[config.mk]
export PLATFORM = asap7
export DESIGN_NAME = proc_control_fsm
export DESIGN_NICKNAME = d
export VERILOG_FILES = /design/src/rtl/proc_pkg.sv /design/src/rtl/reg_dec3to8.sv /design/src/rtl/proc_control_fsm.sv
export SDC_FILE = /design/constraint.sdc
export NUM_CORES = 1
export LEC_CHECK = 0
export ABC_CLOCK_PERIOD_IN_PS = 315
export BUFFER_PORTS_ARGS = -buffer_cell BUFx4_ASAP7_75t_R
export CORE_ASPECT_RATIO = 0.75
export CORE_MARGIN = 1
export CORE_UTILIZATION = 25
export CORNER = WC
export CTS_CLUSTER_DIAMETER = 30
export DETAILED_ROUTE_END_ITERATION = 7
export GPL_TIMING_DRIVEN = 1
export PLACE_DENSITY = 0.56
export SLEW_MARGIN = 20
export SYNTH_ARGS = -nofsm -noshare
export SYNTH_HDL_FRONTEND = slang
export SYNTH_SLANG_ARGS = --single-unit
[constraint.sdc]
# times in ps, capacitances in fF
create_clock -name Clock -period 315 [get_ports Clock]
set_input_delay 63 -clock Clock [delete_from_list [all_inputs] [get_ports Clock]]
set_output_delay 63 -clock Clock [all_outputs]
set_load 1 [all_outputs]
[src/rtl/proc_pkg.sv]
// Shared definitions for the 16-bit processor control unit: opcodes, bus selects,
// ALU function codes and the sequencer state encoding.
package proc_pkg;

    localparam logic [2:0] OP_MV  = 3'b000;
    localparam logic [2:0] OP_MVI = 3'b001;
    localparam logic [2:0] OP_ADD = 3'b010;
    localparam logic [2:0] OP_SUB = 3'b011;
    localparam logic [2:0] OP_AND = 3'b100;
    localparam logic [2:0] OP_OR  = 3'b101;

    localparam logic [3:0] SEL_G    = 4'd8;
    localparam logic [3:0] SEL_DIN  = 4'd9;
    localparam logic [3:0] SEL_IDLE = 4'hF;

    localparam logic [2:0] ALU_ADD = 3'd0;
    localparam logic [2:0] ALU_SUB = 3'd1;
    localparam logic [2:0] ALU_AND = 3'd2;
    localparam logic [2:0] ALU_OR  = 3'd3;

    typedef enum logic [1:0] {
        S_IDLE = 2'd0,
        S_T1   = 2'd1,
        S_T2   = 2'd2,
        S_T3   = 2'd3
    } state_t;

    function automatic logic is_alu_op(input logic [2:0] op);
        return (op == OP_ADD) || (op == OP_SUB) || (op == OP_AND) || (op == OP_OR);
    endfunction

    // ALU opcodes are laid out contiguously starting at OP_ADD.
    function automatic logic [2:0] alu_of(input logic [2:0] op);
        return op - OP_ADD;
    endfunction

endpackage

[src/rtl/reg_dec3to8.sv]
// 3-bit register index to one-hot load enable; all zeros when not enabled.
module reg_dec3to8 (
    input  logic [2:0] sel,
    input  logic       en,
    output logic [7:0] onehot
);

    always_comb begin
        onehot = 8'h00;
        if (en) begin
            onehot[sel] = 1'b1;
        end
    end

endmodule

[src/rtl/proc_control_fsm.sv]
// Multi-cycle control unit: captures an instruction from DIN and sequences bus
// selects, register/accumulator loads and the ALU function over T1..T3.
//
//   state  | meaning
//   -------+-----------------------------------------------------------
//   S_IDLE | waiting for Run; captures DIN into IR when Run=1
//   S_T1   | mv/mvi write Rx; ALU ops load A from Rx; illegal ends here
//   S_T2   | ALU ops: Ry on bus, G <= A op bus
//   S_T3   | ALU ops: G on bus, write Rx
module proc_control_fsm
    import proc_pkg::*;
#(
    parameter int         DATA_W   = 16,
    parameter logic [3:0] BUS_IDLE = 4'hF
) (
    input  logic              Clock,
    input  logic              Reset,
    input  logic              Run,
    input  logic [DATA_W-1:0] DIN,
    output logic [3:0]        bus_sel,
    output logic [7:0]        r_in,
    output logic              a_in,
    output logic              g_in,
    output logic [2:0]        alu_op,
    output logic              ir_load,
    output logic              done,
    output logic              illegal
);

    state_t            state;
    logic [DATA_W-1:0] ir;
    logic [2:0]        op;
    logic [2:0]        rx;
    logic [2:0]        ry;
    logic              wr_en;
    logic              unused_ir_low;

    assign op            = ir[DATA_W-1 -: 3];
    assign rx            = ir[DATA_W-4 -: 3];
    assign ry            = ir[DATA_W-7 -: 3];
    assign unused_ir_low = ^ir[DATA_W-10:0];

    always_ff @(posedge Clock or posedge Reset) begin
        if (Reset) begin
            state <= S_IDLE;
            ir    <= '0;
        end else begin
            case (state)
                S_IDLE: begin
                    if (Run) begin
                        ir    <= DIN;
                        state <= S_T1;
                    end
                end
                S_T1:    state <= is_alu_op(op) ? S_T2 : S_IDLE;
                S_T2:    state <= S_T3;
                S_T3:    state <= S_IDLE;
                default: state <= S_IDLE;
            endcase
        end
    end

    // Outputs decode straight from state/IR so a mid-cycle Reset drops them at once.
    always_comb begin
        bus_sel = BUS_IDLE;
        wr_en   = 1'b0;
        a_in    = 1'b0;
        g_in    = 1'b0;
        alu_op  = ALU_ADD;
        ir_load = 1'b0;
        done    = 1'b0;
        illegal = 1'b0;
        case (state)
            S_IDLE: begin
                ir_load = Run & ~Reset;
            end
            S_T1: begin
                case (op)
                    OP_MV: begin
                        bus_sel = {1'b0, ry};
                        wr_en   = 1'b1;
                        done    = 1'b1;
                    end
                    OP_MVI: begin
                        bus_sel = SEL_DIN;
                        wr_en   = 1'b1;
                        done    = 1'b1;
                    end
                    OP_ADD, OP_SUB, OP_AND, OP_OR: begin
                        bus_sel = {1'b0, rx};
                        a_in    = 1'b1;
                    end
                    default: begin
                        done    = 1'b1;
                        illegal = 1'b1;
                    end
                endcase
            end
            S_T2: begin
                bus_sel = {1'b0, ry};
                g_in    = 1'b1;
                alu_op  = alu_of(op);
            end
            S_T3: begin
                bus_sel = SEL_G;
                wr_en   = 1'b1;
                done    = 1'b1;
            end
            default: begin
                bus_sel = BUS_IDLE;
            end
        endcase
    end

    reg_dec3to8 u_rdec (
        .sel    (rx),
        .en     (wr_en),
        .onehot (r_in)
    );

endmodule
# After elaboration in Yosys (flattened, before gate mapping)
# Cells that the tools add are included.
# totals
inputBits	19
regBits	18
word_cells	45
# classes
n_reduce_logical	10
magnitude_cmp	2
bitwise_logic	2
add_sub_neg	1
n_eq_ne	9
n_mux	19
# ops
operator	count
4-bit one-hot mux with 3 select lines	2
1-bit two-way mux	9
8-bit two-way mux	1
2-bit one-hot mux with 4 select lines	1
3-bit by 2-bit equality test with 1-bit output (second input constant)	2
3-bit equality test (second input constant)	2
6-bit OR reduction	1
2-bit equality test (second input constant)	2
3-bit by 4-bit less-than comparator with 1-bit output (second input constant)	1
2-bit two-way mux	2
1-bit one-hot mux with 2 select lines	2
4-bit OR reduction	1
1-bit demux with 3-bit select	1
3-bit by 1-bit equality test with 1-bit output (second input constant)	1
3-bit by 1-bit greater-or-equal comparator with 1-bit output (second input constant)	1
3-bit zero test	1
1-bit logical OR	3
3-bit two-way mux	1
3-bit by 2-bit subtractor with 3-bit output (second input constant)	1
2-bit by 1-bit equality test with 1-bit output (second input constant)	1
2-bit zero test	1
2-bit != test (second input constant)	1
2-bit AND reduction	1
2-bit OR reduction	1
3 further kinds	3

# Longest topological paths before layout
# Gate-level depths: netlist of run 1.
# depth
ltp_word	6
mapped_depth	5
mapped_depth_nobuf	4

# Hierarchy
# A second synthesis of run 1 with hierarchy kept.
# hier_totals
cells_unflattened	85
hier_area_um2	11.679
# modules_own_cells
mod	cells_each	n_inst	area_each_um2
proc_control_fsm	73	1	10.498
reg_dec3to8	12	1	1.181

# Worst setup path before layout of run 1
# OpenSTA, ideal clock, no wires.
# synth_timing
kind	register -> output
startpoint	register ir[14]
endpoint	output port r_in[6]
required_ps	252.0
path_slack_ps	-4.3
arrival_time_ps	256.3
path_stages_with_launch	5
path_cell_list	DFFASRHQNx1 BUFx12f AND2x2 OA211x2 AND2x2
# synth_via
elab_chain_len	5
# synth_rtl
item	line_no	rtl
from (decl)	proc_control_fsm.sv:31	logic [DATA_W-1:0] ir;
from (signal assigned)	proc_control_fsm.sv:46	ir <= '0;
from (signal assigned)	proc_control_fsm.sv:51	ir <= DIN;
3-bit by 1-bit equality test with 1-bit output or 3-bit zero test (tied branches)	proc_control_fsm.sv:78	case (op)
2-bit OR reduction (no source line) *	--	
1-bit two-way mux *	proc_control_fsm.sv:78	
1-bit one-hot mux with 2 select lines *	proc_control_fsm.sv:73	case (state)
8-bit two-way mux *	reg_dec3to8.sv:10	if (en) begin
to (decl)	proc_control_fsm.sv:21	output logic [7:0] r_in,
# Mark *: on every way between the ends. The rest lies on a longest branch, timed or not.

# Worst setup path after layout of run 1
# layout_timing
startpoint	register ir[15]
endpoint	output port bus_sel[1]
# layout_via
elab_chain_len	4
# layout_rtl
item	line_no	rtl
3-bit by 2-bit equality test with 1-bit output or 3-bit equality test (tied branches)	proc_control_fsm.sv:78	
4-bit OR reduction	proc_control_fsm.sv:78	
4-bit one-hot mux with 3 select lines *	proc_control_fsm.sv:78	
4-bit one-hot mux with 3 select lines *	proc_control_fsm.sv:73	
to (decl)	proc_control_fsm.sv:20	output logic [3:0] bus_sel,
# Marked as above.

==> results of run 1 <==
## cell families (layout without fill, tap and decap cells)
logic type,count (synthesis),in the layout
simple gates,31,31
compound gates,23,23
buf+inv,15,75
flops,11,11
fa+ha+maj,2,2
other cells,1,11
xor+xnor,1,1
## routing by layer
metal | share of wire, % | global-route usage [%]
M7 | 0 | 0
M6 | 0 | 0
M5 | 2.8 | 1.091
M4 | 10 | 2.896
M3 | 46 | 9.679
M2 | 40 | 10.35
## critical path: stages, from the launching register on
cell	delay, ps
DFFASRHQNx1_ASAP7_75t_R	126
BUFx3_ASAP7_75t_R	49
MAJx2_ASAP7_75t_R	42
AO21x1_ASAP7_75t_R	35
OAI21x1_ASAP7_75t_R	15
BUFx4f_ASAP7_75t_R	32
## cell type report
class                      instances  area [um^2]  area share [%]
tap                               42        1.225           6.030
multi-input combinational         57        6.371           31.37
sequential                        11        4.170           20.53
inverter                           8       0.4374           2.154
clock buffer                       4       0.2916           1.436
timing repair buffer              63        7.334           36.11
tie                               11       0.4811           2.369
## through the flow
stage / hold WS [ps] / cells
finish: 45.90 / 196
global route: 40.82 / 196
CTS: 44.36 / 195
detailed placement: 109.8 / 183
global placement: 109.6 / 183
floorplan: 70.64 / 94
## power by group through the flow
stage	clock network (uW)	registers (uW)	logic [uW]
finish	20.4	72.0	251
detailed placement	0	72.1	199
global placement	0	71.9	198
floorplan	0	67.2	141
CTS	21.0	71.9	249
global route	22.3	73.2	262
## synthesized netlist by cell type
| master | n | area share (%) |
|---|---|---|
| DFFASRHQNx1_ASAP7_75t_R | 11 | 35 |
| NAND2x1_ASAP7_75t_R | 11 | 8.2 |
| OA21x2_ASAP7_75t_R | 11 | 9.5 |
| AND3x1_ASAP7_75t_R | 8 | 5.9 |
| INVx1_ASAP7_75t_R | 5 | 1.9 |
| NOR2x1_ASAP7_75t_R | 4 | 3.0 |
| AND2x2_ASAP7_75t_R | 3 | 2.2 |
| AOI21x1_ASAP7_75t_R | 3 | 3.0 |
| OA211x2_ASAP7_75t_R | 3 | 3.0 |
| OAI21x1_ASAP7_75t_R | 3 | 3.0 |
| AO21x1_ASAP7_75t_R | 2 | 1.5 |
| BUFx12f_ASAP7_75t_R | 2 | 4.5 |
| BUFx2_ASAP7_75t_R | 2 | 1.2 |
| INVx2_ASAP7_75t_R | 2 | 0.99 |
| MAJx2_ASAP7_75t_R | 2 | 2.2 |
| AND3x4_ASAP7_75t_R | 1 | 1.7 |
| AOI22x1_ASAP7_75t_R | 1 | 1.2 |
| BUFx4f_ASAP7_75t_R | 1 | 0.99 |
| BUFx5_ASAP7_75t_R | 1 | 0.99 |
| BUFx6f_ASAP7_75t_R | 1 | 1.2 |
| INVx4_ASAP7_75t_R | 1 | 0.74 |
| NAND3x2_ASAP7_75t_R | 1 | 2.5 |
| OR2x2_ASAP7_75t_R | 1 | 0.74 |
| OR2x6_ASAP7_75t_R | 1 | 1.5 |
| OR4x2_ASAP7_75t_R | 1 | 0.99 |
| TIEHIx1_ASAP7_75t_R | 1 | 0.37 |
| XOR2x1_ASAP7_75t_R | 1 | 1.5 |
## registers in the layout, summed over array words and instances (netlist names)
| signal | cells |
|---|---|
| ir | 9 |
| state | 2 |
## repair_timing
item | CTS | global route
endpoints found under the setup margin | 30 | 30
pin swaps | 18 | 8
cloned | 1 | 0
setup buffers | 7 | 3
gates resized for setup | 56 | 7
## worst paths after layout
check	slack, ps	to	start	cells past startpoint
max	-107	bus_sel[1]	ir[15]	5
min	46	ir[13]	DIN[13]	2
max reg2reg	-19	ir[14]	state[0]	6
min reg2reg	107	ir[9]	ir[9]	2
max in group asynchronous	229	ir[10]	Reset	2
min in group asynchronous	51	ir[9]	Reset	2
==> impl_summary.txt, run 1 <==
----------------------------------------------------
[Worst setup path]
  Crit path kind ... reg2out
  Crit start category ... flop
  WP data required ... 252 ps
  Crit end category ... primary output
  Worst Path Arrival ... between 300 and 400 ps
  Biggest fanout along the worst timing path ... 5

[Power]
  Net switching power figure ... between 100 and 150 uW
  Net switching share of the total power ... between 30% and 40%
  Clk network pwr share ... roughly 6%
  Peak supply drop ... about 4.0 mV
  Total power consumption of the routed design ... ~340 uW
  Combinational share of power ... between 70% and 80%
  Pwr per Cell Area ... roughly 17000 nW/um^2
  Cell Int Power ... between 200 and 250 uW
  Standby leakage power ... ~0.29 uW
  Register share of total power ... around a fifth

[Timing]
  Maximum frequency from static timing analysis ... between 2000 and 2500 MHz
  Setup total negative slack ... -1932 ps
  Max-slew headroom ... 52.74%
  Period Utilization, post-route ... 134.0%
  Worst clock skew ... ~4 ps
  Number of endpoints with negative hold slack in the final report ... 0
  Setup repair after global routing missed its margin ... true
  Max-slew violation count ... 0
  Number of endpoints failing setup at the final stage ... 29
  Setup WS post-layout ... -107.1 ps
  Tmin final ... 422.1 ps
  Transition at the pin with the smallest max-transition slack ... roughly 150 ps

[Layout]
  Diodes inserted ... 0
  Net count of the finished layout ... between 150 and 200
  Most common cell after layout, fill and taps aside ... BUFx6f_ASAP7_75t_R
  Final design instance area without fill ... between 20 and 25 um^2
  Core utilization of the finished layout ... a little under half
  Fraction of layout cells with a size suffix above 1 ... 62.99%
  Number of fill cells ... 227
  Top library cells by usage in the layout, fill and taps aside ... 15 x BUFx6f_ASAP7_75t_R, 14 x BUFx2_ASAP7_75t_R, 14 x BUFx4f_ASAP7_75t_R
  Growth of design area from synthesis to finish ... 72.62%

[Routing]
  Number of iterations in the first detailed-routing pass ... 2
  Iter 0 DRT Violations ... 10
  Per-cell via count in the routed design ... between 5 and 6
  Wire length on M4 ... between 20 and 30 um
  Average routed wire per standard cell ... 1.439 um
  ANT nets after route ... 0
  Number of DRC violations after detailed routing ... 0
  Total detailed-routing wirelength ... about 280 um
  Overall via count from detail_route ... around 1000
  Wire length on M2 ... between 100 and 150 um
  Amount of wire on M3 after detailed routing ... about 130 um

[Synth]
  Adder-cell share of the synthesized area ... approximately 2.2%
  Share of synthesized area occupied by flip-flops and latches ... between 30% and 40%
  Number of instances in the synthesized netlist ... 84
  Yosys warning total ... 1
  Parity-gate share of the synthesized area counting xor and xnor cells ... under 10%
  Largest family of logic cells by synthesized area ... simple AND/OR/NAND/NOR gates
  Simple-gate portion of the synthesized area ... between 20 and 30%
  Compound-Gate Fraction of Synth Area ... roughly a fifth
  Synthesized cell area ... between 10 and 15 um^2
  Number of library cell types mapped by synthesis ... 27
  Synth Area per Inst ... roughly 0.14 um^2
  Synthesized flop and latch total ... 11

[Global routing]
  Residual overflow from global routing ... 0
  Wire length of the first global-routing pass ... slightly below 500 um
  Vias in the first global route ... about 1100
  Maximum number of pins on one net before global-route repair ... 12
  Total routing resource utilization after global routing ... 4.922%

[Floorplan]
  Core region area ... 44.70 um^2
  Starting density of the core ... between 20% and 30%
  Die boundary width ... a little under 10 um
  Die Footprint ... 78.78 um^2
  # IOs ... 39
  Die outline height ... between 7 and 8 um
  Row Count ... 21

[Run status]
  Result of the run ... complete, but fails checks
  Violations in the final reports ... setup timing

[Hold path]
  Path type of the worst min-delay path ... in2reg

[Placement]
  Worst setup slack after placement ... -43.81 ps
  Number of buffers added on ports ... 31
  Total placed instance area ... ~18 um^2
  Dpl hpwl ... between 200 and 250 um
  Global placement routability congestion ... around 0.48

[Run]
  Number of max-capacitance violations reported ... 0

[CTS]
  Master cell of the clock root buffer ... BUFx2_ASAP7_75t_R
  Level count of the clock H-tree ... 1
  Number of buffers inserted during clock tree synthesis ... 3
  Clock-pin slew of the registers on the worst-case setup and hold paths ... 31 ps
  Number of sinks on the clock net ... 11
  Clock latency on the worst-skew pair ... between 50 and 60 ps
  TritonCTS clock tree ... done
  Hold bufs inserted after CTS ... 0
  Clock buffer depth ... 2

----------------------------------------------------
Power figures use the tool's default switching activity.
==> inputs of run 2 (changes only) <==
- ABC_AREA: default -> 1
==> impl_summary.txt, run 2 <==
----------------------------------------------------
[Synth]
  Number of library cell types mapped by synthesis ... 21 (-22%)
  Main synth FF type ... DFFASRHQNx1_ASAP7_75t_R
  Largest cells by area after synthesis ... DFFASRHQNx1_ASAP7_75t_R 35%, NOR2x1_ASAP7_75t_R 18%, AO21x1_ASAP7_75t_R 7.3%, BUFx6f_ASAP7_75t_R 4.8%, NAND2x2_ASAP7_75t_R 4.8%
  Share of synthesized area occupied by flip-flops and latches ... 34.58% (-0.86 points)
  Most frequent cell after synthesis ... NOR2x1_ASAP7_75t_R
  Yosys warning total ... 1 (unchanged)
  Share of the synthesized area in the top cell type ... 34.58% (-0.86 points)
  Synth cell count leaders ... 25 x NOR2x1_ASAP7_75t_R, 11 x DFFASRHQNx1_ASAP7_75t_R, 10 x AO21x1_ASAP7_75t_R
  Largest area contributor in the netlist ... DFFASRHQNx1_ASAP7_75t_R
  Number of instances in the synthesized netlist ... 93 (+11%)
  Synthesized cell area ... 12.06 um^2 (+2.5%)
  Synth Area per Inst ... 0.1297 um^2 (-7.4%)
  Asr flop ratio synth ... 100.0% (unchanged)
  Synthesized flop and latch total ... 11 (unchanged)

[Routing]
  Overall via count from detail_route ... 989 (-2.8%)
  Total detailed-routing wirelength ... 253 um (-10%)
  ANT nets after route ... 0 (unchanged)
  Wire length on M4 ... 29 um (unchanged)
  Number of iterations in the first detailed-routing pass ... 3 (+1)
  Average routed wire per standard cell ... 1.216 um (-15%)
  Amount of wire on M3 after detailed routing ... 107 um (-17%)
  Wire length on M2 ... 104 um (-8.8%)
  Iter 0 DRT Violations ... 13 (+3)
  Number of DRC violations after detailed routing ... 0 (unchanged)
  Per-cell via count in the routed design ... 4.755 (-8.4%)

[Timing]
  Max-slew headroom ... 71.15% (+18 points)
  Max-slew violation count ... 0 (unchanged)
  Worst clock skew ... 4.288 ps (+0.3874 ps)
  Setup WS post-layout ... -100.1 ps (+6.954 ps)
  Period Utilization, post-route ... 131.8% (-2.2 points)
  Maximum frequency from static timing analysis ... 2409 MHz (+1.7%)
  Setup repair after global routing missed its margin ... true
  Number of endpoints with negative hold slack in the final report ... 0 (unchanged)
  Transition at the pin with the smallest max-transition slack ... 92.32 ps (-58.92 ps)
  Minimum hold slack ... 42.25 ps (-3.649 ps)
  Number of endpoints failing setup at the final stage ... 20 (-31%)
  Tmin final ... 415.1 ps (-6.954 ps)

[Power]
  Cell Int Power ... 215.1 uW (-1.5%)
  Clk network pwr share ... 5.7% (-0.2 points)
  Standby leakage power ... 0.2711 uW (-7.4%)
  Net switching power figure ... 148.9 uW (+20%)
  Combinational share of power ... 75.3% (+2.2 points)
  Net switching share of the total power ... 40.88% (+4.6 points)
  Pwr per Cell Area ... 17670 nW/um^2 (+4.6%)
  Peak supply drop ... 5.120 mV (+27%)
  Register share of total power ... 19.0% (-2.0 points)

[Global routing]
  Total routing resource utilization after global routing ... 4.049% (-0.87 points)
  Residual overflow from global routing ... 0 (unchanged)
  Vias in the first global route ... 944 (-12%)
  Wire length of the first global-routing pass ... 420 um (-13%)
  Maximum number of pins on one net before global-route repair ... 19 (+7)

[Run]
  Number of max-capacitance violations reported ... 0 (unchanged)

[CTS]
  Number of sinks on the clock net ... 11 (unchanged)
  Level count of the clock H-tree ... 1 (unchanged)
  Clock latency on the worst-skew pair ... 59 ps (about the same)
  Number of buffers inserted during clock tree synthesis ... 3 (unchanged)
  Clock buffer depth ... 2 (unchanged)
  Hold bufs inserted after CTS ... 0 (unchanged)
  Clock-pin slew of the registers on the worst-case setup and hold paths ... 32 ps (about the same)
  TritonCTS clock tree ... done
  Master cell of the clock root buffer ... BUFx2_ASAP7_75t_R

[Placement]
  Total placed instance area ... 18.47 um^2 (+5.5%)
  Global placement routability congestion ... 0.4851 (+1.4%)
  Dpl hpwl ... 217.2 um (+4.3%)
  Number of buffers added on ports ... 31 (unchanged)

[Worst setup path]
  Max incr delay on CP ... 96 ps (-30 ps)
  Crit path kind ... reg2out
  Kind of cell with the highest combined delay on the critical path ... flip-flops
  CP cell instances ... BUFx3 > NAND2x2 > AOI21x1 > NAND2x2 > NOR2x1 > BUFx4f
  Buffers plus inverters on the worst setup path ... 2 (unchanged)
  Biggest fanout along the worst timing path ... 4 (-1)
  Crit end category ... primary output
  Worst Path Arrival ... 352 ps (-7 ps)
  Most frequent cell on the critical path ... NAND2x2_ASAP7_75t_R
  Crit start category ... flop
  WP data required ... 252 ps (about the same)
  Cell type of the slowest stage on the worst timing path ... DFFASRHQNx1_ASAP7_75t_R

[Run status]
  Violations in the final reports ... setup timing
  Result of the run ... complete, but fails checks

[Layout]
  Most common cell after layout, fill and taps aside ... NOR2x1_ASAP7_75t_R
  Growth of design area from synthesis to finish ... 70.97%
  Core utilization of the finished layout ... 45.50% (+0.062 points)
  Largest Register ... ir
  Largest register FFs ... 9 (unchanged)
  Final design instance area without fill ... 20.62 um^2 (+1.5%)
  Fraction of layout cells with a size suffix above 1 ... 53.61% (-9.4 points)
  Diodes inserted ... 0 (unchanged)
  Net count of the finished layout ... 186 (+6.9%)
  Top library cells by usage in the layout, fill and taps aside ... 22 x NOR2x1_ASAP7_75t_R, 16 x BUFx2_ASAP7_75t_R, 14 x BUFx6f_ASAP7_75t_R, 14 x BUFx4f_ASAP7_75t_R, 12 x BUFx4_ASAP7_75t_R
  Regs by FF count ... ir (9), state (2)

[Floorplan]
  Row Count ... 21 (unchanged)
  Die outline height ... 8.014 um (+0.92%)
  Die boundary width ... 10.02 um (+0.99%)
  Die Footprint ... 80.29 um^2 (+1.9%)
  Starting density of the core ... 26.61% (+0.29 points)
  Core region area ... 45.31 um^2 (+1.4%)
  # IOs ... 39 (unchanged)

[Hold path]
  Path type of the worst min-delay path ... in2reg

----------------------------------------------------
[run 2: cell types whose count changed after synthesis, sizes merged, moves of 3 or more]
| cell | before | now |
|---|---|---|
| NOR2 | 4 | 26 |
| OA21 | 11 | 1 |
| AO21 | 2 | 11 |
| AND3 | 9 | 2 |
| INV | 8 | 13 |
| OA211 | 3 | 0 |
[run 2: kinds of logic after synthesis]
group	share of synthesized area, %
AOI/OAI and AO/OA	19.59
buffers and inverters	12.70
DFF	34.58
other	0.3628
and+or+nand+nor	32.77
[run 2: per-layer routing]
metal  GRT usage (%)  vias up  share of wire [%]
M3             7.121       47                 42
M4             2.289       15                 11
M6                 0        0                  0
M1                 -      421                  -
M5             1.925        0                4.7
M2             8.729      506                 41
M7                 0        -                  0
[run 2: metrics by stage]
| step | std cells | setup WS (ps) | power, uW | TNS, ps |
|---|---|---|---|---|
| 2_1_floorplan | 103 | -2.630 | 221.5 | -11.68 |
| 3_3_place_gp | 196 | -43.02 | 301.5 | -511.1 |
| 3_5_place_dp | 196 | -45.70 | 303.2 | -539.0 |
| 4_1_cts | 205 | -108.9 | 349.8 | -1895 |
| 5_1_grt | 208 | -117.6 | 381.3 | -2113 |
| 6_report | 208 | -100.1 | 364.3 | -1764 |
[run 2: final cells by class]
type                            count  area (um^2)
Tie cell                           11       0.4811
Tap cell                           42        1.225
Fill cell                         238        24.70
Sequential cell                    11        4.170
Timing Repair Buffer               64        6.998
Multi-Input combinational cell     63        6.736
Clock buffer                        4       0.2916
Inverter                           13       0.7144
[run 2: repair_timing]
item / 4_1_cts / 5_1_grt
setup buffers: 5 / 4
pin swaps: 12 / 11
setup endpoints to repair: 26 / 29
endpoints found under the hold margin: 0 / 0
resized for setup: 28 / 13
[run 2: worst paths after layout]
check / start / end / slack [ps] / cells after the start
min in group asynchronous: Reset / ir[8] / 58 / 3
setup reg to reg: state[0] / ir[15] / 0.9 / 6
hold / removal: DIN[14] / ir[14] / 42 / 2
setup / recovery: ir[15] / r_in[2] / -100 / 6
max in group asynchronous: Reset / state[0] / 227 / 3
hold reg to reg: ir[9] / ir[9] / 116 / 2
[run 2: power by group through the flow]
stage	Clock, uW	Sequential [uW]	Combinational (uW)
global placement	0	70.9	231
CTS	21.3	69.5	259
global route	22.7	70.6	288
detailed placement	0	70.9	232
floorplan	0	72.2	149
finish	20.6	69.3	274
==> inputs of run 3 (changes only) <==
- CTS_CLUSTER_SIZE: default -> 30
- MAX_ROUTING_LAYER: default -> M5
==> impl_summary.txt, run 3 (synthesis results as in run 2) <==
----------------------------------------------------
[Worst setup path]
  Reg-to-reg critical path endpoint ... ir[8]
  Worst Path Arrival ... 347 ps (-6 ps)
  Crit path capture ... r_in[0]
  Start point of the critical path ... ir[15]
  Crit path kind ... reg2out
  Crit start category ... flop
  Crit end category ... primary output
  Startpoint of the worst-slack reg-to-reg timing path ... state[0]
  Length in cells of the worst reg-to-reg path ... 7 (+1)
  WP data required ... 252 ps (about the same)
  Setup slack, reg-to-reg ... -22 ps (-23 ps)
  Biggest fanout along the worst timing path ... 4 (unchanged)

[Power]
  Register share of total power ... 18.5% (-0.5 points)
  Total power consumption of the routed design ... 377.5 uW (+3.6%)
  Net switching share of the total power ... 41.16% (+0.28 points)
  Clk network pwr share ... 5.5% (-0.2 points)
  Cell Int Power ... 221.9 uW (+3.1%)
  Peak supply drop ... 5.388 mV (+5.2%)
  Pwr per Cell Area ... 17560 nW/um^2 (-0.66%)
  Standby leakage power ... 0.2909 uW (+7.3%)
  Net switching power figure ... 155.4 uW (+4.3%)
  Combinational share of power ... 76.0% (+0.7 points)

[Global routing]
  Wire length of the first global-routing pass ... 440 um (+4.8%)
  Residual overflow from global routing ... 0 (unchanged)
  Total routing resource utilization after global routing ... 5.502% (+1.5 points)
  Vias in the first global route ... 1020 (+8.1%)
  Maximum number of pins on one net before global-route repair ... 19 (unchanged)

[Floorplan]
  Die outline height ... 8.014 um (unchanged)
  Starting density of the core ... 26.61% (unchanged)
  Die Footprint ... 80.29 um^2 (unchanged)
  Die boundary width ... 10.02 um (unchanged)
  Core region area ... 45.31 um^2 (unchanged)
  Row Count ... 21 (unchanged)
  # IOs ... 39 (unchanged)

[Routing]
  Total detailed-routing wirelength ... 263 um (+4.0%)
  ANT nets after route ... 0 (unchanged)
  Number of DRC violations after detailed routing ... 0 (unchanged)
  Overall via count from detail_route ... 1016 (+2.7%)
  Per-cell via count in the routed design ... 4.815 (+1.3%)
  Average routed wire per standard cell ... 1.246 um (+2.5%)
  Iter 0 DRT Violations ... 4 (-9)
  Number of iterations in the first detailed-routing pass ... 3 (unchanged)

[Layout]
  Number of fill cells ... 242 (+1.7%)
  Regs by FF count ... ir (9), state (2)
  Growth of design area from synthesis to finish ... 78.35%
  Top library cells by usage in the layout, fill and taps aside ... 18 x BUFx2_ASAP7_75t_R, 16 x NOR2x1_ASAP7_75t_R, 16 x BUFx4f_ASAP7_75t_R
  Net count of the finished layout ... 189 (+1.6%)
  Largest Register ... ir
  Largest register FFs ... 9 (unchanged)
  Diodes inserted ... 0 (unchanged)
  Most common cell after layout, fill and taps aside ... BUFx2_ASAP7_75t_R
  Core utilization of the finished layout ... 47.46% (+2.0 points)
  Final design instance area without fill ... 21.51 um^2 (+4.3%)
  Fraction of layout cells with a size suffix above 1 ... 57.40% (+3.8 points)
  Non-filler cells, final ... 211 (+1.4%)

[Timing]
  Worst clock skew ... 3.657 ps (-0.6304 ps)
  Max-slew violation count ... 0 (unchanged)
  Setup repair after global routing missed its margin ... true
  Setup WS post-layout ... -94.61 ps (+5.510 ps)
  Number of endpoints with negative hold slack in the final report ... 0 (unchanged)
  Setup total negative slack ... -1858 ps (-93.79 ps)
  Period Utilization, post-route ... 130.0% (-1.7 points)
  Max-slew headroom ... 71.36% (+0.21 points)
  Tmin final ... 409.6 ps (-5.510 ps)
  Maximum frequency from static timing analysis ... 2441 MHz (+1.3%)
  Transition at the pin with the smallest max-transition slack ... 91.63 ps (-0.6843 ps)
  Number of endpoints failing setup at the final stage ... 29 (+45%)

[CTS]
  Master cell of the clock root buffer ... BUFx2_ASAP7_75t_R
  Clock latency on the worst-skew pair ... 59 ps (about the same)
  Clock-pin slew of the registers on the worst-case setup and hold paths ... 32 ps (about the same)
  Hold bufs inserted after CTS ... 0 (unchanged)
  Clock buffer depth ... 2 (unchanged)
  Number of sinks on the clock net ... 11 (unchanged)
  Level count of the clock H-tree ... 1 (unchanged)
  TritonCTS clock tree ... done
  Number of buffers inserted during clock tree synthesis ... 3 (unchanged)

[Run]
  Number of max-capacitance violations reported ... 0 (unchanged)

[Placement]
  Cell count after placement ... 197 (+0.51%)
  Dpl hpwl ... 216.7 um (-0.23%)
  Total placed instance area ... 18.55 um^2 (+0.39%)
  Number of buffers added on ports ... 31 (unchanged)
  Global placement routability congestion ... 0.5438 (+12%)

[Run status]
  Violations in the final reports ... setup timing
  Result of the run ... complete, but fails checks

[Hold path]
  Path type of the worst min-delay path ... in2reg

----------------------------------------------------
[run 3: worst min-delay path by stage]
stage	startpoint	endpoint	slack (ps)	depth (start not counted)
finish	DIN[9]	ir[9]	42	2
global route	DIN[13]	ir[13]	39	2
CTS	DIN[11]	ir[11]	41	2
detailed placement	DIN[9]	ir[9]	112	2
global placement	DIN[9]	ir[9]	111	2
floorplan	DIN[10]	ir[10]	74	1
[run 3: what timing repair did]
item	4_1_cts	5_1_grt
gates cloned	0	2
endpoints found under the setup margin	26	27
pin swaps	12	9
resized for setup	34	23
setup buffers	4	6
[run 3: per-stage QoR]
stage                     hold slack [ps]  worst slack [ps]
after CTS                           40.95            -104.3
after detailed placement            111.6            -38.97
after floorplan                     73.59            -2.630
final                               42.34            -94.61
after global placement              111.2            -39.22
after global routing                38.91            -112.8
[run 3: layout make-up]
class | instances | area, um^2 | area share, %
Sequential cell | 11 | 4.170 | 19.39
Tap cell | 42 | 1.225 | 5.695
Tie cell | 11 | 0.4811 | 2.237
Inverter | 13 | 0.6998 | 3.254
Timing Repair Buffer | 67 | 7.450 | 34.64
Clock buffer | 4 | 0.2916 | 1.356
Multi-Input combinational cell | 63 | 7.188 | 33.42
[run 3: power by group through the flow]
| stage | Clock (uW) | Sequential, uW | Combinational [uW] |
|---|---|---|---|
| final | 20.7 | 70.0 | 287 |
| after global routing | 22.2 | 71.3 | 301 |
| after CTS | 21.0 | 70.1 | 258 |
| after detailed placement | 0 | 71.1 | 233 |
| after global placement | 0 | 70.8 | 232 |
| after floorplan | 0 | 72.2 | 149 |
[run 3: critical path: stages, from the launching register on]
cell and delay [ps]:
DFFASRHQNx1_ASAP7_75t_R 96, BUFx3_ASAP7_75t_R 43, NAND2x2_ASAP7_75t_R 21, AOI21x1_ASAP7_75t_R 33, NAND2x2_ASAP7_75t_R 37, NOR2x1_ASAP7_75t_R 25
BUFx4f_ASAP7_75t_R 31
[run 3: layer usage]
metal | global-route usage, % | wire [um] | vias to the layer above
M7 | - | 0 | -
M3 | 7.390 | 113 | 47
M1 | - | - | 427
M5 | 1.873 | 10 | 0
M2 | 10.26 | 121 | 526
M6 | - | 0 | 0
M4 | 1.272 | 17 | 16
